This design was run with modified .lib files in place of the original ASAP7 PDK's. Gate delays, capacitances and power were changed (see the excerpt below), so these are not the results of the original ASAP7. The PDK's .lef, .gds and wire RC files are unchanged.

## config.mk

```make
export PLATFORM = asap7
export DESIGN_NAME = seg7_scan_mux
export DESIGN_NICKNAME = d
export VERILOG_FILES = /design/src/rtl/seg7_scan_mux.sv
export SDC_FILE = /design/constraint.sdc
export NUM_CORES = 1
export LEC_CHECK = 0
export ABC_AREA = 1
export BUFFER_PORTS_ARGS = -buffer_cell BUFx2_ASAP7_75t_R
export CORE_ASPECT_RATIO = 0.9
export CORE_MARGIN = 2
export CORE_UTILIZATION = 45
export CORNER = WC
export CTS_CLUSTER_DIAMETER = 40
export DETAILED_ROUTE_END_ITERATION = 12
export GPL_TIMING_DRIVEN = 1
export PLACE_DENSITY = 0.66
export SYNTH_ARGS = -nofsm -noshare
export SYNTH_HDL_FRONTEND = slang
export SYNTH_SLANG_ARGS = --single-unit
export WC_NLDM_LIB_FILES = /design/modified/asap7sc7p5t_AO_RVT_SS_nldm_211120.lib /design/modified/asap7sc7p5t_INVBUF_RVT_SS_nldm_220122.lib /design/modified/asap7sc7p5t_OA_RVT_SS_nldm_211120.lib /design/modified/asap7sc7p5t_SIMPLE_RVT_SS_nldm_211120.lib /design/modified/asap7sc7p5t_SEQ_RVT_SS_nldm_220123.lib
```

## constraint.sdc

```tcl
# times in ps, capacitances in fF
create_clock -name clk -period 515 [get_ports clk]
set_input_delay 25.75 -clock clk [delete_from_list [all_inputs] [get_ports clk]]
set_output_delay 25.75 -clock clk [all_outputs]
set_load 1 [all_outputs]
```

## src/rtl/seg7_scan_mux.sv

```systemverilog
// rtl/seg7_scan_mux.sv - 4-digit common-anode 7-segment scan controller with frame-coherent loads
// Optional macro LEADING_ZERO_BLANK_EN blanks leading zero digits 3..1.
module seg7_scan_mux #(
  parameter int PRESCALE  = 50000,
  parameter int BLANK_CYC = 16
) (
  input  logic        clk,
  input  logic        rst_n,
  input  logic [15:0] value,
  input  logic [3:0]  dp_in,
  input  logic        load,
  output logic        load_pend,
  output logic [3:0]  bcd,
  output logic [3:0]  an,
  output logic        dp_n,
  output logic        frame_tick
);

  localparam int CMAX = (PRESCALE > BLANK_CYC) ? PRESCALE : BLANK_CYC;
  localparam int CW   = (CMAX > 0) ? $clog2(CMAX + 1) : 1;
  localparam logic [CW-1:0] P_LAST = CW'(PRESCALE);
  localparam logic [CW-1:0] B_LAST = CW'(BLANK_CYC);
  localparam logic [CW-1:0] C_ONE  = CW'(1);

  typedef enum logic {S_GAP, S_DRIVE} state_t;

  state_t        state_q, state_d;
  logic [1:0]    idx_q, idx_d;
  logic [CW-1:0] cnt_q, cnt_d;
  logic [15:0]   shadow_val_q, shadow_val_d;
  logic [3:0]    shadow_dp_q, shadow_dp_d;
  logic [15:0]   pend_val_q, pend_val_d;
  logic [3:0]    pend_dp_q, pend_dp_d;
  logic          load_pend_q, load_pend_d;
  logic [3:0]    an_q, an_d;
  logic [3:0]    bcd_q, bcd_d;
  logic          dp_n_q, dp_n_d;
  logic          tick_q, tick_d;
  logic          boundary;
  logic          lz_blank;
  logic [3:0]    nib_d;

  // Counters are 1-based within a phase: reset value 0 makes the first edge begin GAP.
  always_comb begin
    state_d  = state_q;
    idx_d    = idx_q;
    cnt_d    = cnt_q;
    boundary = 1'b0;
    case (state_q)
      S_GAP: begin
        if (BLANK_CYC == 0 || cnt_q == B_LAST) begin
          state_d = S_DRIVE;
          cnt_d   = C_ONE;
        end else begin
          cnt_d = cnt_q + C_ONE;
        end
      end
      default: begin
        if (cnt_q == P_LAST) begin
          idx_d    = idx_q + 2'd1;
          boundary = (idx_q == 2'd3);
          if (BLANK_CYC == 0) begin
            state_d = S_DRIVE;
            cnt_d   = C_ONE;
          end else begin
            state_d = S_GAP;
            cnt_d   = (cnt_q == B_LAST) ? C_ONE : C_ONE;
          end
        end else begin
          cnt_d = cnt_q + C_ONE;
        end
      end
    endcase
  end

  always_comb begin
    shadow_val_d = shadow_val_q;
    shadow_dp_d  = shadow_dp_q;
    pend_val_d   = pend_val_q;
    pend_dp_d    = pend_dp_q;
    load_pend_d  = load_pend_q;
    tick_d       = boundary;
    if (boundary) begin
      load_pend_d = 1'b0;
      if (load) begin
        shadow_val_d = value;
        shadow_dp_d  = dp_in;
      end else if (load_pend_q) begin
        shadow_val_d = pend_val_q;
        shadow_dp_d  = pend_dp_q;
      end
    end else if (load) begin
      pend_val_d  = value;
      pend_dp_d   = dp_in;
      load_pend_d = 1'b1;
    end
  end

  always_comb begin
    case (idx_d)
      2'd0:    nib_d = shadow_val_d[3:0];
      2'd1:    nib_d = shadow_val_d[7:4];
      2'd2:    nib_d = shadow_val_d[11:8];
      default: nib_d = shadow_val_d[15:12];
    endcase
  end

`ifdef LEADING_ZERO_BLANK_EN
  always_comb begin
    case (idx_d)
      2'd3:    lz_blank = (shadow_val_d[15:12] == 4'h0) && !shadow_dp_d[3];
      2'd2:    lz_blank = (shadow_val_d[15:8] == 8'h00) && !shadow_dp_d[2];
      2'd1:    lz_blank = (shadow_val_d[15:4] == 12'h000) && !shadow_dp_d[1];
      default: lz_blank = 1'b0;
    endcase
  end
`else
  assign lz_blank = 1'b0;
`endif

  always_comb begin
    an_d   = 4'b1111;
    bcd_d  = 4'hF;
    dp_n_d = 1'b1;
    if (state_d == S_DRIVE && !lz_blank) begin
      an_d   = ~(4'b0001 << idx_d);
      bcd_d  = nib_d;
      dp_n_d = ~shadow_dp_d[idx_d];
    end
  end

  always_ff @(posedge clk or negedge rst_n) begin
    if (!rst_n) begin
      state_q      <= S_GAP;
      idx_q        <= 2'd0;
      cnt_q        <= '0;
      shadow_val_q <= 16'h0000;
      shadow_dp_q  <= 4'b0000;
      pend_val_q   <= 16'h0000;
      pend_dp_q    <= 4'b0000;
      load_pend_q  <= 1'b0;
      an_q         <= 4'b1111;
      bcd_q        <= 4'hF;
      dp_n_q       <= 1'b1;
      tick_q       <= 1'b0;
    end else begin
      state_q      <= state_d;
      idx_q        <= idx_d;
      cnt_q        <= cnt_d;
      shadow_val_q <= shadow_val_d;
      shadow_dp_q  <= shadow_dp_d;
      pend_val_q   <= pend_val_d;
      pend_dp_q    <= pend_dp_d;
      load_pend_q  <= load_pend_d;
      an_q         <= an_d;
      bcd_q        <= bcd_d;
      dp_n_q       <= dp_n_d;
      tick_q       <= tick_d;
    end
  end

  assign load_pend  = load_pend_q;
  assign bcd        = bcd_q;
  assign an         = an_q;
  assign dp_n       = dp_n_q;
  assign frame_tick = tick_q;

endmodule

```

## asap7_excerpts/config.mk

```make
# Some lines of asap7/config.mk
# A value set with ?= is a default, which the design's own settings replace.
export DONT_USE_CELLS          = *x1p*_ASAP7* *xp*_ASAP7*
export DONT_USE_CELLS          += SDF* ICG*
export IO_PLACER_H             ?= M4
export IO_PLACER_V             ?= M5
export PLACE_DENSITY ?= 0.60
export MIN_ROUTING_LAYER       ?= M2
export MIN_CLK_ROUTING_LAYER   ?= M4
export MAX_ROUTING_LAYER       ?= M7
```

## asap7_excerpts/tech.lef

```lef
# Some lines of asap7/lef/asap7_tech_1x_201209.lef
LAYER M1
  TYPE ROUTING ;
  DIRECTION VERTICAL ;
  PITCH 0.036 ;
  WIDTH 0.018 ;
END M1
LAYER M2
  TYPE ROUTING ;
  DIRECTION HORIZONTAL ;
  WIDTH 0.018 ;
  PITCH 0.045 0.036 ;
END M2
LAYER M3
  TYPE ROUTING ;
  DIRECTION VERTICAL ;
  PITCH 0.036 ;
  WIDTH 0.018 ;
END M3
LAYER M4
  TYPE ROUTING ;
  DIRECTION HORIZONTAL ;
  PITCH 0.048 ;
  WIDTH 0.024 ;
END M4
LAYER M5
  TYPE ROUTING ;
  DIRECTION VERTICAL ;
  PITCH 0.048 ;
  WIDTH 0.024 ;
END M5
LAYER M6
  TYPE ROUTING ;
  DIRECTION HORIZONTAL ;
  PITCH 0.064 ;
  WIDTH 0.032 ;
END M6
LAYER M7
  TYPE ROUTING ;
  DIRECTION VERTICAL ;
  PITCH 0.064 ;
  WIDTH 0.032 ;
  TYPE ROUTING ;
  DIRECTION VERTICAL ;
END M7
# Some lines of asap7/lef/asap7sc7p5t_28_R_1x_220121a.lef
SITE asap7sc7p5t
  CLASS CORE ;
  SIZE 0.054 BY 0.270 ;
END asap7sc7p5t
```

## asap7_excerpts/setRC.tcl

```tcl
# Some lines of asap7/setRC.tcl
# Resistance in kohm and capacitance in fF, per um of wire. Final timing uses extracted values instead.
set_layer_rc -layer M2 -resistance 4.62311E-02 -capacitance 1.84542E-01
set_layer_rc -layer M3 -resistance 3.63251E-02 -capacitance 1.53955E-01
set_layer_rc -layer M4 -resistance 2.03083E-02 -capacitance 1.89434E-01
set_layer_rc -layer M5 -resistance 1.93005E-02 -capacitance 1.71593E-01
set_layer_rc -layer M6 -resistance 1.18619E-02 -capacitance 1.76146E-01
set_layer_rc -layer M7 -resistance 1.25311E-02 -capacitance 1.47030E-01
set_wire_rc -signal -resistance 3.23151E-02 -capacitance 1.73323E-01
set_wire_rc -clock -resistance 5.13971E-02 -capacitance 1.44549E-01
```

## asap7_excerpts/modified/cells.lib

```liberty
/* modified .lib: these are not the original PDK's values */
/* An excerpt, not the whole library; the values are the modified ones that the flow read. It holds,
   for a selection of cell families, the type with the most instances after synthesis of run 1. Some
   cells of the worst setup path after layout of run 1 are included. Delay tables are given for some
   arcs of that path, cut to the rows and columns near its slews and loads. Of an arc's conditions,
   only those that set its delay on the path are kept. Further tables are examples, with their first
   few index points only. All files have the units and conditions of the first. Other cells,
   attributes and tables are omitted. */
/* /design/modified/asap7sc7p5t_AO_RVT_SS_nldm_211120.lib (modified) */
library (asap7sc7p5t_AO_RVT_SS_nldm_211120) {
  delay_model : table_lookup;
  capacitive_load_unit (1,ff);
  leakage_power_unit : "1pW";
  time_unit : "1ps";
  voltage_unit : "1V";
  input_threshold_pct_fall : 50;
  input_threshold_pct_rise : 50;
  nom_voltage : 0.63;
  output_threshold_pct_fall : 50;
  output_threshold_pct_rise : 50;
  slew_lower_threshold_pct_fall : 10;
  slew_lower_threshold_pct_rise : 10;
  slew_upper_threshold_pct_fall : 90;
  slew_upper_threshold_pct_rise : 90;
  lu_table_template (delay_template_7x7_x1) {
    variable_1 : input_net_transition;
    variable_2 : total_output_net_capacitance;
  }
  cell (AO21x1_ASAP7_75t_R) {
    area : 0.08748;
    leakage_power () {
      value : 2983.72;
    }
    pin (Y) {
      direction : output;
      function : "(A1 * A2) + (B)";
      max_capacitance : 46.08;
      timing () {
        related_pin : "A1";
        timing_sense : positive_unate;
        timing_type : combinational;
        cell_rise (delay_template_7x7_x1) {
          index_1 ("5, 10");
          index_2 ("0.72, 1.44");
          values ( \
            "30.4177, 36.8904", \
            "31.9743, 38.4508" \
          );
        }
      }
    }
    pin (A1) {
      direction : input;
      capacitance : 0.637987;
      rise_capacitance : 0.637987;
      fall_capacitance : 0.628754;
    }
    pin (A2) {
      direction : input;
      capacitance : 0.655032;
      rise_capacitance : 0.654737;
      fall_capacitance : 0.655032;
    }
    pin (B) {
      direction : input;
      capacitance : 0.656135;
      rise_capacitance : 0.651423;
      fall_capacitance : 0.656135;
    }
  }
}
/* /design/modified/asap7sc7p5t_INVBUF_RVT_SS_nldm_220122.lib (modified) */
library (asap7sc7p5t_INVBUF_RVT_SS_nldm_211120) {
  lu_table_template (delay_template_7x7_x1) {
    variable_1 : input_net_transition;
    variable_2 : total_output_net_capacitance;
  }
  power_lut_template (power_template_7x7_x1) {
    variable_1 : input_transition_time;
    variable_2 : total_output_net_capacitance;
  }
  cell (BUFx2_ASAP7_75t_R) {
    area : 0.0729;
    leakage_power () {
      value : 3375.76;
    }
    pin (Y) {
      direction : output;
      function : "A";
      max_capacitance : 92.16;
    }
    pin (A) {
      direction : input;
      capacitance : 0.521695;
      rise_capacitance : 0.521695;
      fall_capacitance : 0.521566;
    }
  }
  cell (BUFx3_ASAP7_75t_R) {
    area : 0.08748;
    pin (Y) {
      direction : output;
      function : "A";
      max_capacitance : 92.16;
      timing () {
        related_pin : "A";
        timing_sense : positive_unate;
        timing_type : combinational;
        cell_fall (delay_template_7x7_x1) {
          index_1 ("10, 20, 40");
          index_2 ("11.52, 23.04, 46.08, 92.16");
          values ( \
            "42.2696, 59.8838, 94.6312, 163.881", \
            "45.6919, 63.3199, 98.0536, 167.286", \
            "52.15, 69.6524, 104.382, 173.603" \
          );
        }
      }
    }
    pin (A) {
      direction : input;
      capacitance : 0.605338;
      rise_capacitance : 0.605286;
      fall_capacitance : 0.605338;
    }
  }
  cell (INVx1_ASAP7_75t_R) {
    area : 0.04374;
    leakage_power () {
      value : 1244.6;
    }
    pin (Y) {
      direction : output;
      function : "!A";
      max_capacitance : 46.08;
      timing () {
        related_pin : "A";
        timing_sense : negative_unate;
        timing_type : combinational;
        cell_rise (delay_template_7x7_x1) {
          index_1 ("5, 10");
          index_2 ("0.72, 1.44");
          values ( \
            "7.2533, 10.675", \
            "8.54502, 11.9903" \
          );
        }
      }
      internal_power () {
        related_pin : "A";
        rise_power (power_template_7x7_x1) {
          index_1 ("5, 10");
          index_2 ("0.72, 1.44, 2.88");
          values ( \
            "0.0690324, 0.0700981, 0.0708557", \
            "0.0670591, 0.0685781, 0.0694711" \
          );
        }
      }
    }
    pin (A) {
      direction : input;
      capacitance : 0.480376;
      rise_capacitance : 0.480376;
      fall_capacitance : 0.479833;
    }
  }
}
/* /design/modified/asap7sc7p5t_OA_RVT_SS_nldm_211120.lib (modified) */
library (asap7sc7p5t_OA_RVT_SS_nldm_211120) {
  lu_table_template (delay_template_7x7_x1) {
    variable_1 : input_net_transition;
    variable_2 : total_output_net_capacitance;
  }
  power_lut_template (power_template_7x7_x1) {
    variable_1 : input_transition_time;
    variable_2 : total_output_net_capacitance;
  }
  cell (OA21x2_ASAP7_75t_R) {
    area : 0.10206;
    pin (Y) {
      direction : output;
      function : "(A1 * B) + (A2 * B)";
      max_capacitance : 92.16;
      timing () {
        related_pin : "B";
        timing_sense : positive_unate;
        timing_type : combinational;
        when : "(A1 * !A2)";
        cell_rise (delay_template_7x7_x1) {
          index_1 ("20, 40");
          index_2 ("1.44, 2.88, 5.76");
          values ( \
            "25.019, 29.1326, 36.3276", \
            "28.5331, 32.6443, 39.8381" \
          );
        }
      }
    }
    pin (A1) {
      direction : input;
      capacitance : 0.487355;
      rise_capacitance : 0.482914;
      fall_capacitance : 0.487355;
    }
    pin (A2) {
      direction : input;
      capacitance : 0.515778;
      rise_capacitance : 0.515778;
      fall_capacitance : 0.515038;
    }
    pin (B) {
      direction : input;
      capacitance : 0.505028;
      rise_capacitance : 0.505028;
      fall_capacitance : 0.49927;
    }
  }
  cell (OAI21x1_ASAP7_75t_R) {
    area : 0.11664;
    leakage_power () {
      value : 2768.35;
    }
    pin (Y) {
      direction : output;
      function : "(!A1 * !A2) + (!B)";
      max_capacitance : 46.08;
      internal_power () {
        related_pin : "B";
        when : "(!A1 * A2)";
        rise_power (power_template_7x7_x1) {
          index_1 ("5, 10, 20");
          index_2 ("0.72, 1.44, 2.88");
          values ( \
            "0.239488, 0.242484, 0.245114", \
            "0.235231, 0.238221, 0.24246", \
            "0.22949, 0.233518, 0.236343" \
          );
        }
      }
    }
    pin (A1) {
      direction : input;
      capacitance : 0.976828;
      rise_capacitance : 0.976828;
      fall_capacitance : 0.967556;
    }
    pin (A2) {
      direction : input;
      capacitance : 0.830649;
      rise_capacitance : 0.830649;
      fall_capacitance : 0.828874;
    }
    pin (B) {
      direction : input;
      capacitance : 1.10918;
      rise_capacitance : 1.10831;
      fall_capacitance : 1.10918;
    }
  }
}
/* /design/modified/asap7sc7p5t_SIMPLE_RVT_SS_nldm_211120.lib (modified) */
library (asap7sc7p5t_SIMPLE_RVT_SS_nldm_211120) {
  lu_table_template (delay_template_7x7_x1) {
    variable_1 : input_net_transition;
    variable_2 : total_output_net_capacitance;
  }
  cell (AND2x2_ASAP7_75t_R) {
    area : 0.08748;
    leakage_power () {
      value : 2958.58;
    }
    pin (Y) {
      direction : output;
      function : "(A * B)";
      max_capacitance : 92.16;
      timing () {
        related_pin : "A";
        timing_sense : positive_unate;
        timing_type : combinational;
        cell_rise (delay_template_7x7_x1) {
          index_1 ("5, 10, 20");
          index_2 ("1.44, 2.88");
          values ( \
            "29.7482, 35.713", \
            "31.2473, 37.2092", \
            "34.0012, 39.9445" \
          );
        }
      }
    }
    pin (A) {
      direction : input;
      capacitance : 0.483296;
      rise_capacitance : 0.483296;
      fall_capacitance : 0.472126;
    }
    pin (B) {
      direction : input;
      capacitance : 0.529619;
      rise_capacitance : 0.529079;
      fall_capacitance : 0.529619;
    }
  }
  cell (NAND2x1_ASAP7_75t_R) {
    area : 0.08748;
    leakage_power () {
      value : 1213.68;
    }
    pin (Y) {
      direction : output;
      function : "(!A) + (!B)";
      max_capacitance : 46.08;
      timing () {
        related_pin : "B";
        timing_sense : negative_unate;
        timing_type : combinational;
        cell_rise (delay_template_7x7_x1) {
          index_1 ("40, 80, 160, 320");
          index_2 ("0.72, 1.44");
          values ( \
            "25.4161, 32.3265", \
            "33.8504, 43.2434", \
            "45.3991, 58.3833", \
            "62.1453, 79.1788" \
          );
        }
      }
    }
    pin (A) {
      direction : input;
      capacitance : 1.07288;
      rise_capacitance : 1.07288;
      fall_capacitance : 1.03521;
    }
    pin (B) {
      direction : input;
      capacitance : 1.07236;
      rise_capacitance : 1.07225;
      fall_capacitance : 1.07236;
    }
  }
  cell (NOR2x1_ASAP7_75t_R) {
    area : 0.08748;
    leakage_power () {
      value : 1366.06;
    }
    pin (Y) {
      direction : output;
      function : "(!A * !B)";
      max_capacitance : 46.08;
    }
    pin (A) {
      direction : input;
      capacitance : 0.911999;
      rise_capacitance : 0.885699;
      fall_capacitance : 0.911999;
    }
    pin (B) {
      direction : input;
      capacitance : 0.926984;
      rise_capacitance : 0.926984;
      fall_capacitance : 0.925313;
    }
  }
  cell (NOR3x2_ASAP7_75t_R) {
    area : 0.2916;
    pin (Y) {
      direction : output;
      function : "(!A * !B * !C)";
      max_capacitance : 92.16;
      timing () {
        related_pin : "A";
        timing_sense : negative_unate;
        timing_type : combinational;
        cell_fall (delay_template_7x7_x1) {
          index_1 ("40, 80");
          index_2 ("5.76, 11.52");
          values ( \
            "36.3962, 50.9968", \
            "49.4323, 66.2457" \
          );
        }
      }
    }
    pin (A) {
      direction : input;
      capacitance : 2.42834;
      rise_capacitance : 2.42834;
      fall_capacitance : 2.42079;
    }
    pin (B) {
      direction : input;
      capacitance : 2.36369;
      rise_capacitance : 2.29988;
      fall_capacitance : 2.36369;
    }
    pin (C) {
      direction : input;
      capacitance : 2.173;
      rise_capacitance : 2.08988;
      fall_capacitance : 2.173;
    }
  }
  cell (OR3x1_ASAP7_75t_R) {
    area : 0.08748;
    leakage_power () {
      value : 1658.4;
    }
    pin (Y) {
      direction : output;
      function : "(A) + (B) + (C)";
      max_capacitance : 46.08;
      timing () {
        related_pin : "A";
        timing_sense : positive_unate;
        timing_type : combinational;
        cell_rise (delay_template_7x7_x1) {
          index_1 ("5, 10");
          index_2 ("0.72, 1.44, 2.88");
          values ( \
            "23.486, 29.4358, 40.8369", \
            "25.6151, 31.5942, 43.049" \
          );
        }
      }
    }
    pin (A) {
      direction : input;
      capacitance : 0.472294;
      rise_capacitance : 0.472294;
      fall_capacitance : 0.471658;
    }
    pin (B) {
      direction : input;
      capacitance : 0.439377;
      rise_capacitance : 0.433706;
      fall_capacitance : 0.439377;
    }
    pin (C) {
      direction : input;
      capacitance : 0.439825;
      rise_capacitance : 0.432141;
      fall_capacitance : 0.439825;
    }
  }
  cell (TIEHIx1_ASAP7_75t_R) {
    area : 0.04374;
    leakage_power () {
      value : 1.12852;
    }
    pin (H) {
      direction : output;
      function : "1";
    }
  }
  cell (XOR2x2_ASAP7_75t_R) {
    area : 0.16038;
    leakage_power () {
      value : 3324.45;
    }
    pin (Y) {
      direction : output;
      function : "(A * !B) + (!A * B)";
      max_capacitance : 92.16;
      timing () {
        related_pin : "A";
        timing_sense : positive_unate;
        timing_type : combinational;
        when : "!B";
        cell_rise (delay_template_7x7_x1) {
          index_1 ("5, 10, 20");
          index_2 ("1.44, 2.88, 5.76");
          values ( \
            "24.9454, 29.5561, 37.5005", \
            "26.0453, 30.6462, 38.5849", \
            "27.9401, 32.5409, 40.4668" \
          );
        }
      }
    }
    pin (A) {
      direction : input;
      capacitance : 1.00823;
      rise_capacitance : 0.932373;
      fall_capacitance : 1.00823;
    }
    pin (B) {
      direction : input;
      capacitance : 1.07238;
      rise_capacitance : 1.07238;
      fall_capacitance : 1.06285;
    }
  }
}
/* /design/modified/asap7sc7p5t_SEQ_RVT_SS_nldm_220123.lib (modified) */
library (asap7sc7p5t_SEQ_RVT_SS_nldm_220123) {
  lu_table_template (delay_template_7x7) {
    variable_1 : input_net_transition;
    variable_2 : total_output_net_capacitance;
  }
  power_lut_template (passive_power_template_7x1) {
    variable_1 : input_transition_time;
  }
  cell (DFFASRHQNx1_ASAP7_75t_R) {
    area : 0.37908;
    leakage_power () {
      value : 8048.82;
    }
    pin (QN) {
      direction : output;
      function : "IQN";
      max_capacitance : 46.08;
      timing () {
        related_pin : "CLK";
        timing_sense : non_unate;
        timing_type : rising_edge;
        cell_fall (delay_template_7x7) {
          index_1 ("20, 40");
          index_2 ("1.44, 2.88, 5.76");
          values ( \
            "74.2792, 85.3577, 101.383", \
            "79.6645, 90.7507, 106.765" \
          );
        }
      }
    }
    pin (CLK) {
      direction : input;
      capacitance : 0.451341;
      rise_capacitance : 0.451341;
      fall_capacitance : 0.450732;
      internal_power () {
        when : "(!D * !RESETN * !SETN * !QN)";
        rise_power (passive_power_template_7x1) {
          index_1 ("5, 10, 20");
          values ( \
            "0.161324, 0.160129, 0.158237" \
          );
        }
      }
    }
    pin (D) {
      direction : input;
      capacitance : 0.548923;
      rise_capacitance : 0.548923;
      fall_capacitance : 0.542561;
    }
    pin (RESETN) {
      direction : input;
      capacitance : 0.732186;
      rise_capacitance : 0.732186;
      fall_capacitance : 0.729109;
    }
    pin (SETN) {
      direction : input;
      capacitance : 1.06747;
      rise_capacitance : 1.06747;
      fall_capacitance : 1.06694;
    }
    ff (IQN,IQNN) {
      clear : "!SETN";
      clocked_on : "CLK";
      next_state : "!D";
      preset : "!RESETN";
    }
  }
}
```

# results with the modified .lib
======== Word-level counts from Yosys, hierarchy flattened ========
Cells that the tools add are included.
operators by class
  $add $sub $neg .......................... 2
  bitwise operators ....................... 3
  shifts and indexed selects .............. 1
  reduce and logical (&&, ||, !) cells .... 3
  multiplexer cells ....................... 24
  $mul .................................... 0
  divide/modulo/power cells ............... 0
  $lt $le $gt $ge ......................... 1
  equal/unequal tests ..................... 5
operators by type and width
  kind                                                                          number
  16-bit two-way mux                                                            6
  4-bit two-way mux                                                             5
  16-bit by 1-bit adder with 16-bit output, second input constant               1
  16-bit equality test, second input constant                                   1
  16-bit by 5-bit equality test with 1-bit output, second input constant        1
  4-bit case mux with 3 select lines                                            1
  1-bit two-way mux                                                             9
  2-bit equality test, second input constant                                    2
  2-bit two-way mux                                                             2
  4-bit inverter                                                                1
  1-bit by 2-bit left shift with 4-bit output, first input constant             1
  2-bit by 3-bit less-than comparator with 1-bit output, second input constant  1
  2-bit by 1-bit adder with 2-bit output, second input constant                 1
  1-bit binary-select mux with 2-bit select                                     1
  2-bit by 1-bit equality test with 1-bit output, second input constant         1
  2-bit logical NOT                                                             1
  1-bit inverter                                                                2
  2-bit AND reduction                                                           1
  2-bit nonzero test                                                            1
storage, ports and cells
  bits in latches ......................... 0
  output and inout port bits .............. 11
  bits in writable memories ............... 0
  ROM bits ................................ 0
  register bits ........................... 70
  logic and storage cells ................. 51
  memories kept ........................... 0

======== Logic depth before layout (Yosys ltp) ========
Gate-level depths: netlist of run 1.
  word-level depth ........................ 8
  depth in mapped cells ................... 12

======== Least setup slack after synthesis of run 1 ========
OpenSTA, ideal clock, no wires.
  path kind ............................... reg2reg
  from .................................... register cnt_q[0]
  to ...................................... register pend_val_q[8]
  setup time .............................. 25.7 ps
  clock period less this slack ............ 422.7 ps
  cell stages (with the launch flop) ...... 10
  slack ................................... 92.3 ps
  data arrival time ....................... 397.1 ps
  cell sequence ........................... DFFASRHQNx1 -> NAND2x2 -> NOR2x1 -> NAND2x2 -> NOR3x2 -> NAND2x2 -> NAND2x2 -> BUFx6f -> NAND2x1 -> OA21x2
on the way
  cells in the longest elaborated chain, start to end .. 5
RTL lines
  what                           RTL line  RTL
  from (decl)                    29        logic [CW-1:0] cnt_q, cnt_d;
  from (signal assigned)         149       cnt_q <= cnt_d;
  16-bit equality test           59        if (cnt_q == P_LAST) begin
  1-bit two-way mux              59
  1-bit two-way mux              49        case (state_q)
  1-bit inverter (no line)       --
  2-bit AND reduction (no line)  --
  to (signal assigned)           152       pend_val_q <= pend_val_d;
  to (decl)                      32        logic [15:0] pend_val_q, pend_val_d;
Every way passes these cells.
A chain may end at the register's enable or synchronous reset.

======== Worst setup path after layout of run 1 ========
  from .................................... register cnt_q[0]
  to ...................................... register pend_val_q[4]
The elaborated chain is that of the path after synthesis.

======== Cells and area after synthesis of run 1, for the excerpt's cell types ========
instances and area
  cell type                      number  area (µm²)
  INVx1                          107     4.680
  DFFASRHQNx1                    70      26.536
  OAI21x1                        61      7.115
  NOR2x1                         50      4.374
  NAND2x1                        44      3.849
  AO21x1                         30      2.624
  OA21x2                         20      2.041
  AND2x2                         16      1.400
  BUFx2                          13      0.948
  XOR2x2                         5       0.802
  OR3x1                          2       0.175
  NOR3x2                         1       0.292
  BUFx3                          1       0.087
  TIEHIx1                        1       0.044
  types not in the excerpt (15)  56      7.392
  all cells                      477     62.359

======== Cell delays on the worst setup path of the routed design of run 1 ========
With extracted wires. A load is pins plus wire; the timer also models wire resistance, so a delay can differ from the table's value at that load.
start of the path
  path kind ............................... reg2reg
  clock arrival at the launching flip-flop .. 85.8 ps
arc by arc
  cell type    arc        edges         input wire delay (ps)  slew at the input (ps)  fanout  load (fF)  cell delay (ps)  arrival at the output (ps)
  DFFASRHQNx1  CLK to QN  rise to fall  0.0                    33.0                    4       5.43       102.6            188.4
  NAND2x2      B to Y     fall to rise  1.0                    67.9                    4       3.76       44.2             233.5
  NOR2x1       A to Y     rise to fall  0.2                    52.3                    1       2.25       36.7             270.4
  NAND2x2      B to Y     fall to rise  0.1                    38.3                    2       3.89       35.5             306.0
  NOR3x2       A to Y     rise to fall  0.4                    45.9                    6       6.28       39.2             345.6
  NAND2x2      B to Y     fall to rise  1.2                    55.8                    6       6.79       52.7             399.4
  NAND2x2      B to Y     rise to fall  0.9                    76.0                    2       1.48       24.7             425.0
  BUFx3        A to Y     fall to fall  0.2                    29.6                    26      24.15      62.4             487.6
  NAND2x1      B to Y     fall to rise  10.3                   94.7                    1       0.61       34.4             532.3
  OA21x2       B to Y     rise to rise  0.0                    38.2                    1       0.59       25.8             558.1
end of the path
  data arrival time ....................... 558.2 ps
  data required time ...................... 578.3 ps
  slack ................................... 20.1 ps

# results with the modified .lib
==> impl_metrics.ini, run 1 <==
[outcome]
status = complete, no violations

[timing]
finalSetupViolCount = 0
fmax_mhz = 2020
final_hold_viol_count = 0
slew_headroom_pct = 30.0
tightest_slew_ps = 224
setup_tns_ps = 0
period_share_pct = 96.1
min_period_ps = 495
rsz0062_at_grt = false
slew_violations = 0
finClkSkew_ps = 6.05

[critical_path]
cpMostUsedCell = NAND2x2
reg2reg_from = cnt_q[0]$_DFF_PN0_
rr_worst_depth = 9
endpoint_kind = flop
crit_chain = NAND2x2 -> NOR2x1 -> NAND2x2 -> NOR3x2 -> NAND2x2 -> NAND2x2 -> BUFx3 -> NAND2x1 -> OA21x2
crit_fanout = 26
crit_arrival_ps = 558
r2r_slack_ps = 20
crit_buf_inv = 1
critPathMaxStageDelay_ps = 103
start_kind = flop
critical_path.top_delay_family = simple AND/OR/NAND/NOR gates
worstReg2RegEnd = pend_val_q[4]$_DFFE_PN0P_
crit_required_ps = 578
crit_type = reg -> reg
critPathSlowestCell = DFFASRHQNx1

[global_route]
grt_pass1_vias = 4066
grt_pass1_wl_mm = 1.94
grt.total_usage_pct = 5.94
grt_max_degree = 49
gr-total-overflow = 0

[yosys]
post_synth.cell_area_avg_um2 = 0.131
seq_area_frac_synth_pct = 42.6
synth_top_area_share_pct = 42.6
synth.area.top_cells = DFFASRHQNx1, OAI21x1, INVx1
ys_ff_latch = 70
synth_top_cell_by_area = DFFASRHQNx1
synth_cell_types = 29
netlist_area_um2 = 62.4
synth_cells = 477
yosysWarnings = 1

[floorplan]
start_util_pct = 46.9
die_w_um = 16.4
dieArea_um2 = 249
io_pins = 34
rows = 40
die_h_um = 15.2
core_region_area_um2 = 133

[cts]
cts_buffers = 9
cts_setup_buffers = 0
ctsLongestPathBuffers = 2
htree_levels = 3
clkSinkCount = 70
clk_transition_reported_paths_ps = 34
cts_root_buf = BUFx4
clock_latency_ps = 86
cts_tree = done

[placement]
place_hpwl_um = 853
portBuffers = 33
place.gp.congestion = 0.565
dp.cells = 653

[finish]
regArea_um2 = 26.5
layout.cells.most_common_list = INVx1, BUFx2, DFFASRHQNx1, TIEHIx1, OAI21x1
nets = 648
post-route-util_pct = 55.9
nFillCells = 740
multiInputGateArea_um2 = 29.4
drive_above_1_share_pct = 26.3
layout_commonest_cell = INVx1
syn2layout_area_growth_pct = 19.2
finalNonFillerCells = 710
diodes = 0

[power_and_ir_drop]
p_leak_uw = 1.24
powerDensity_mw_per_mm2 = 2630
ir_worst_vdd_v = 0.00122

[run]
drv_cap = 0

[routing]
drtPass1Iterations = 3
routed_wl_mm = 1.13
via_per_inst = 5.95
drc_errors = 0
drt_iter0_markers = 56
wire_per_inst_um = 1.59
dr_total_vias = 4228
detail-route-antenna-nets = 0

[min_path]
hp-class = in -> async
metal layers:
layer	wire [µm]	vias to the layer above	track usage [%]	part of all wire (%)
M3	514	165	10.9	46
M1	-	1694	-	-
M5	22	0	1.51	1.9
M2	510	2345	14.6	45
M4	82	24	2.07	7.3
M6	0	0	0	0
M7	0	-	0	0
what timing repair did:
item | in CTS | in global routing
endpoints found under the hold margin | 58 | 0
gates resized for setup | 0 | 0
endpoints found under the setup margin | 0 | 0
hold buffers | 41 | 0
where the power goes:
part / switching (µW) / internal [µW]
sequential: 2.77 / 75.0
clock: 48.3 / 37.2
combinational: 15.8 / 15.1
total: 66.9 / 127
worst reg2reg max path: cells and delay by family, from the launching register on:
family	cells	stage delay (ps)
flops	1	103
buf+inv	1	63
compound gates	1	26
simple gates	7	281
worst max path at each step:
stage,start,to,slack (ps),depth (start not counted)
6_report,cnt_q[0]$_DFF_PN0_,pend_val_q[4]$_DFFE_PN0P_,20,9
4_1_cts,cnt_q[0]$_DFF_PN0_,pend_val_q[5]$_DFFE_PN0P_,23,9
5_1_grt,cnt_q[0]$_DFF_PN0_,pend_val_q[1]$_DFFE_PN0P_,0.3,9
3_3_place_gp,cnt_q[0]$_DFF_PN0_,pend_val_q[4]$_DFFE_PN0P_,42,9
3_5_place_dp,cnt_q[0]$_DFF_PN0_,pend_val_q[5]$_DFFE_PN0P_,30,9
2_1_floorplan,cnt_q[0]$_DFF_PN0_,pend_val_q[8]$_DFFE_PN0P_,92,9
flip-flops by register name, indices dropped and copies added (netlist names):
signal	cells
bcd	4
load_pend	1
idx_q	2
frame_tick	1
cnt_q	16
state_q	1
shadow_val_q	16
pend_val_q	16
an	4
dp_n	1
shadow_dp_q	4
pend_dp_q	4
layout make-up:
| cell class | instances | area share, % |
|---|---|---|
| flip-flops and latches | 70 | 35.7 |
| well taps | 80 | 3.14 |
| clock inverters | 6 | 0.647 |
| tie cells | 70 | 4.12 |
| clock buffers | 10 | 1.82 |
| inverters | 112 | 6.69 |
| repair buffers | 85 | 8.39 |
| multi-input cells | 277 | 39.5 |
synthesized netlist by cell type (all sizes together):
library cell,instances
AND2,16
AND3,7
AND4,1
AO21,30
AO22,6
AO221,2
BUF,17
DFFASRHQN,70
INV,112
NAND2,52
NAND3,4
NOR2,55
NOR3,6
OA21,20
OA211,2
OAI21,61
OAI22,6
OR3,2
TIEHI,1
XNOR2,2
XOR2,5
per-stage QoR:
stage                     worst slack, ps  total power [µW]  instance area (µm²)  hold WS (ps)
after floorplan                      92.3               102                 65.4         -7.67
after global placement               41.6               108                 69.5          58.9
after detailed placement             30.1               108                 69.5          59.2
after CTS                            23.2               197                 74.3          8.48
after global routing                0.268               203                 74.3          6.56
final                                20.1               196                 74.3          6.46
kinds of logic (layout without fill, tap and decap cells):
group / count (synthesis) / in the layout / share of synthesized area (%)
other: 1 / 70 / 0.0701
DFF: 70 / 70 / 42.6
AOI/OAI and AO/OA: 127 / 127 / 22.4
and+or+nand+nor: 143 / 143 / 22.9
buffers and inverters: 129 / 213 / 10.3
xor gates and xnor gates: 7 / 7 / 1.80
Note: power is estimated with default switching activity, not from simulation.
==> inputs of run 2 (changes only) <==
--- a/config.mk
+++ b/config.mk
@@ -7,14 +7,16 @@
 export LEC_CHECK = 0
 export ABC_AREA = 1
 export BUFFER_PORTS_ARGS = -buffer_cell BUFx2_ASAP7_75t_R
+export CELL_PAD_IN_SITES_DETAIL_PLACEMENT = 2
+export CELL_PAD_IN_SITES_GLOBAL_PLACEMENT = 2
 export CORE_ASPECT_RATIO = 0.9
 export CORE_MARGIN = 2
-export CORE_UTILIZATION = 45
+export CORE_UTILIZATION = 41
 export CORNER = WC
 export CTS_CLUSTER_DIAMETER = 40
 export DETAILED_ROUTE_END_ITERATION = 12
 export GPL_TIMING_DRIVEN = 1
-export PLACE_DENSITY = 0.66
+export PLACE_DENSITY = 0.84
 export SYNTH_ARGS = -nofsm -noshare
 export SYNTH_HDL_FRONTEND = slang
 export SYNTH_SLANG_ARGS = --single-unit
# results with the modified .lib
==> impl_metrics.ini, run 2 (same netlist as run 1, synthesis figures left out) <==
[outcome]
status = complete, no violations

[placement]
place_hpwl_mm = 1.04
dp.cells = 656
portBuffers = 33
place.gp.congestion = 0.539

[finish]
reg_top3 = cnt_q (16), pend_val_q (16), shadow_val_q (16)
syn2layout_area_growth_pct = 18.7
nets = 649
layout_commonest_cell = INVx1
post-route-util_pct = 50.6
finalNonFillerCells = 714
drive_above_1_share_pct = 25.7
layout.cells.most_common_list = INVx1, BUFx2, DFFASRHQNx1, TIEHIx1, OAI21x1
diodes = 0

[cts]
clock_latency_ps = 85
htree_levels = 3
cts_resized = 0
hold_buffers = 43
cts_setup_buffers = 0
cts_buffers = 9
ctsLongestPathBuffers = 2
cts_root_buf = BUFx4
clkSinkCount = 70
cts_tree = done
clk_transition_reported_paths_ps = 33

[power_and_ir_drop]
p_total_uw = 177
ir_worst_vdd_v = 0.000889
powerDensity_mw_per_mm2 = 2390
p_leak_uw = 1.22

[run]
drv_cap = 0

[routing]
detail-route-antenna-nets = 0
drc_errors = 0
dr_total_vias = 4386
drtPass1Iterations = 3
routed_wl_mm = 1.38
via_per_inst = 6.14
wire_per_inst_um = 1.93
drt_iter0_markers = 100

[timing]
final_hold_viol_count = 0
rsz0062_at_grt = false
tightest_slew_ps = 143
min_period_ps = 473
fmax_mhz = 2110
finClkSkew_ps = 6.37
setup_tns_ps = 0
finalSetupViolCount = 0
period_share_pct = 91.9
slew_violations = 0
slew_headroom_pct = 55.2

[critical_path]
critical_path.top_delay_family = simple AND/OR/NAND/NOR gates
r2r_slack_ps = 42
crit_type = reg -> reg
crit_required_ps = 575
cpMostUsedCell = NAND2x2
crit_arrival_ps = 533
crit_buf_inv = 1
crit_fanout = 9
rr_worst_depth = 9
endpoint_kind = flop
worstReg2RegEnd = pend_val_q[14]$_DFFE_PN0P_
start_kind = flop
critPathSlowestCell = DFFASRHQNx1
crit_chain = NAND2x1 -> NOR2x1 -> NAND2x2 -> NOR3x2 -> NAND2x2 -> NAND2x2 -> BUFx2 -> NAND2x1 -> OA21x2
reg2reg_from = cnt_q[2]$_DFF_PN0_
critPathMaxStageDelay_ps = 99

[floorplan]
die_w_um = 17.0
io_pins = 34
core_region_area_um2 = 146
dieArea_um2 = 267
start_util_pct = 42.6
die_h_um = 15.7
rows = 42

[global_route]
grt_pass1_vias = 4508
grt_max_degree = 25
grt_pass1_wl_mm = 2.27
gr-total-overflow = 0
grt.total_usage_pct = 6.64

[min_path]
hp-class = in -> async
-- run 2: changes by cell type in the layout (fill, tap and decap cells not counted) --
| cell | before | now |
|---|---|---|
| INVx1 | 107 | 111 |
| BUFx24 | 1 | 0 |
| BUFx6f | 0 | 1 |
| INVx3 | 1 | 0 |
| INVx4 | 4 | 1 |
| BUFx3 | 3 | 2 |
| BUFx2 | 82 | 83 |
-- run 2: worst min-delay path, stage by stage --
cell and delay (ps):
BUFx2 18, BUFx2 21, BUFx3 58
-- run 2: through the flow --
stage / hold WS, ps / setup WS, ps / cell area (µm²)
2_1_floorplan: -7.67 / 92.3 / 65.4
3_3_place_gp: 58.9 / 58.4 / 69.6
3_5_place_dp: 59.3 / 46.6 / 69.6
4_1_cts: 1.55 / 39.9 / 74.0
5_1_grt: 2.13 / 18.9 / 74.0
6_report: 3.44 / 41.8 / 74.0
-- run 2: final cells by class --
cell class,instances,area [µm²]
clock buffer,9,0.919
sequential,70,26.5
tap,84,2.45
tie,70,3.06
multi-input combinational,277,29.4
timing repair buffer,86,6.37
inverter,112,4.97
fill,1061,72.4
clock inverter,6,0.321
-- run 2: power by group --
group / internal (µW) / leakage (µW) / switching, µW / total (µW)
clock network: 22.9 / 0.0328 / 43.0 / 65.9
registers: 75.1 / 0.360 / 2.95 / 78.4
logic: 15.3 / 0.831 / 16.7 / 32.9
-- run 2: worst max-delay path by stage --
stage                                      end               start  slack [ps]  cells past startpoint
floorplan            pend_val_q[8]$_DFFE_PN0P_  cnt_q[0]$_DFF_PN0_          92                      9
global route        pend_val_q[14]$_DFFE_PN0P_  cnt_q[0]$_DFF_PN0_          19                      9
global placement      pend_dp_q[3]$_DFFE_PN0P_  cnt_q[2]$_DFF_PN0_          58                      9
CTS                 pend_val_q[14]$_DFFE_PN0P_  cnt_q[0]$_DFF_PN0_          40                      9
finish              pend_val_q[14]$_DFFE_PN0P_  cnt_q[2]$_DFF_PN0_          42                      9
detailed placement  pend_val_q[14]$_DFFE_PN0P_  cnt_q[2]$_DFF_PN0_          47                      9
-- run 2: metal layers --
metal	GRT usage, %	wire [µm]	part of all wire, %	vias to the layer above
M1	-	-	-	1695
M2	14.8	572	41	2531
M3	13.7	697	51	133
M4	1.68	75	5.4	27
M5	1.98	34	2.5	0
M6	0	0	0	0
M7	0	0	0	-
==> inputs of run 3 (changes only) <==
--- a/config.mk
+++ b/config.mk
@@ -16,6 +16,7 @@
 export CTS_CLUSTER_DIAMETER = 40
 export DETAILED_ROUTE_END_ITERATION = 12
 export GPL_TIMING_DRIVEN = 1
+export MAX_ROUTING_LAYER = M5
 export PLACE_DENSITY = 0.84
 export SYNTH_ARGS = -nofsm -noshare
 export SYNTH_HDL_FRONTEND = slang
# results with the modified .lib
==> impl_metrics.ini, run 3 (same netlist as run 1, synthesis figures left out) <==
[outcome]
status = complete, no violations

[timing]
fmax_mhz = 2110
tightest_slew_ps = 147
final_hold_viol_count = 0
slew_violations = 0
min_period_ps = 473
rsz0062_at_grt = false
finalSetupViolCount = 0
finClkSkew_ps = 6.27
setup_tns_ps = 0
slew_headroom_pct = 54.2
period_share_pct = 91.9

[critical_path]
critPathMaxStageDelay_ps = 100
rr_worst_depth = 9
cp.depth = 9
start_kind = flop
r2r_slack_ps = 42
crit_buf_inv = 1
crit_arrival_ps = 536
crit_fanout = 9
worstReg2RegEnd = pend_dp_q[0]$_DFFE_PN0P_
crit_type = reg -> reg
endpoint_kind = flop
critical_path.top_delay_family = simple AND/OR/NAND/NOR gates
cpMostUsedCell = NAND2x2
critPathSlowestCell = DFFASRHQNx1
reg2reg_from = cnt_q[2]$_DFF_PN0_
crit_required_ps = 578
crit_chain = NAND2x1 -> NOR2x1 -> NAND2x2 -> NOR3x2 -> NAND2x2 -> NAND2x2 -> BUFx2 -> NAND2x1 -> OA21x2
cp-startpoint = cnt_q[2]$_DFF_PN0_

[power_and_ir_drop]
powerDensity_mw_per_mm2 = 2450
ir_worst_vdd_v = 0.00101
pwr-share-comb_pct = 18.3
internal_power_uw = 114
p_leak_uw = 1.23
power.switching_uw = 66.1
swShare_pct = 36.4
p_clk_share_pct = 38.6
seqPwrFrac_pct = 43.2

[routing]
drt_iter0_markers = 59
wire_per_inst_um = 1.97
dr_total_vias = 4442
drtPass1Iterations = 2
drc_errors = 0
detail-route-antenna-nets = 0
m2_length_um = 596
routed_wl_mm = 1.41
dr_wl_m3_um = 688
m4_length_um = 78
via_per_inst = 6.21

[global_route]
grt_pass1_wl_mm = 2.29
grt_pass1_vias = 4487
gr-total-overflow = 0
grt.total_usage_pct = 8.77
grt_max_degree = 28

[floorplan]
start_util_pct = 42.6
core_region_area_um2 = 146
die_h_um = 15.7
rows = 42
die_w_um = 17.0
dieArea_um2 = 267
io_pins = 34

[cts]
clkSinkCount = 70
clock_latency_ps = 86
cts_resized = 0
cts_tree = done
cts_buffers = 9
clk_transition_reported_paths_ps = 33
cts_root_buf = BUFx4
htree_levels = 3
ctsLongestPathBuffers = 2

[placement]
place.gp.congestion = 0.588
placed_area_um2 = 69.6
place_hpwl_mm = 1.00
portBuffers = 33

[finish]
nets = 649
final_area_um2 = 74.1
syn2layout_area_growth_pct = 18.9
nFillCells = 1029
diodes = 0
layout.cells.most_common_list = INVx1, BUFx2, DFFASRHQNx1, TIEHIx1, OAI21x1
reg_top3 = cnt_q (16), pend_val_q (16), shadow_val_q (16)
regArea_um2 = 26.5
layout_commonest_cell = INVx1
multiInputGateArea_um2 = 29.4
drive_above_1_share_pct = 26.3

[min_path]
hp-class = in -> async

[run]
drv_cap = 0
==> run 3: cell count changes in the layout (fill, tap and decap cells not counted) <==
cell,change
INVx2,+1
INVx1,-3
INVx3,+3
==> run 3: worst min-delay path, stage by stage <==
cell   delay [ps]
BUFx2          18
BUFx2          21
BUFx3          62
==> run 3: through the flow <==
stage / utilization [%] / power, µW / instances / hold WS [ps] / setup slack (ps)
final: 50.7 / 182 / 715 / 5.38 / 41.8
after global routing: 50.7 / 190 / 715 / 3.00 / 16.7
after detailed placement: 47.6 / 109 / 656 / 59.5 / 49.3
after floorplan: - / 102 / 546 / -7.67 / 92.3
after CTS: 50.7 / 182 / 715 / 3.96 / 39.9
after global placement: 47.6 / 108 / 656 / 58.9 / 58.2
==> run 3: cell type report <==
type / instances / share of cell area, %
Clock inverter: 7 / 0.629
Tap cell: 84 / 3.30
Multi-Input combinational cell: 277 / 39.6
Inverter: 112 / 6.71
Clock buffer: 9 / 1.24
Timing Repair Buffer: 86 / 8.59
Sequential cell: 70 / 35.8
Tie cell: 70 / 4.13
==> run 3: power groups by stage <==
| stage | Sequential, µW | Clock [µW] | Combinational, µW |
|---|---|---|---|
| 6_report | 78.4 | 70.1 | 33.2 |
| 5_1_grt | 78.5 | 76.2 | 35.1 |
| 4_1_cts | 78.3 | 70.9 | 32.6 |
| 3_5_place_dp | 80.3 | 0 | 28.4 |
| 3_3_place_gp | 80.2 | 0 | 27.9 |
| 2_1_floorplan | 79.9 | 0 | 21.8 |
==> run 3: what timing repair did <==
action                                 in CTS  in global routing
setup buffers                               0                  0
hold buffers                               43                  0
endpoints found under the hold margin      54                  0
==> run 3: worst max path at each step <==
| stage | end | slack [ps] |
|---|---|---|
| finish | pend_dp_q[0]$_DFFE_PN0P_ | 42 |
| global route | pend_dp_q[0]$_DFFE_PN0P_ | 17 |
| CTS | pend_val_q[15]$_DFFE_PN0P_ | 40 |
| detailed placement | pend_val_q[15]$_DFFE_PN0P_ | 49 |
| global placement | pend_dp_q[3]$_DFFE_PN0P_ | 58 |
| floorplan | pend_val_q[8]$_DFFE_PN0P_ | 92 |
==> run 3: layer usage <==
layer / track usage, % / part of all wire, % / up-vias
M7: - / 0 / -
M6: - / 0 / 0
M5: 2.37 / 3.2 / 0
M4: 1.87 / 5.5 / 30
M3: 13.5 / 49 / 140
M2: 15.1 / 42 / 2575
M1: - / - / 1697
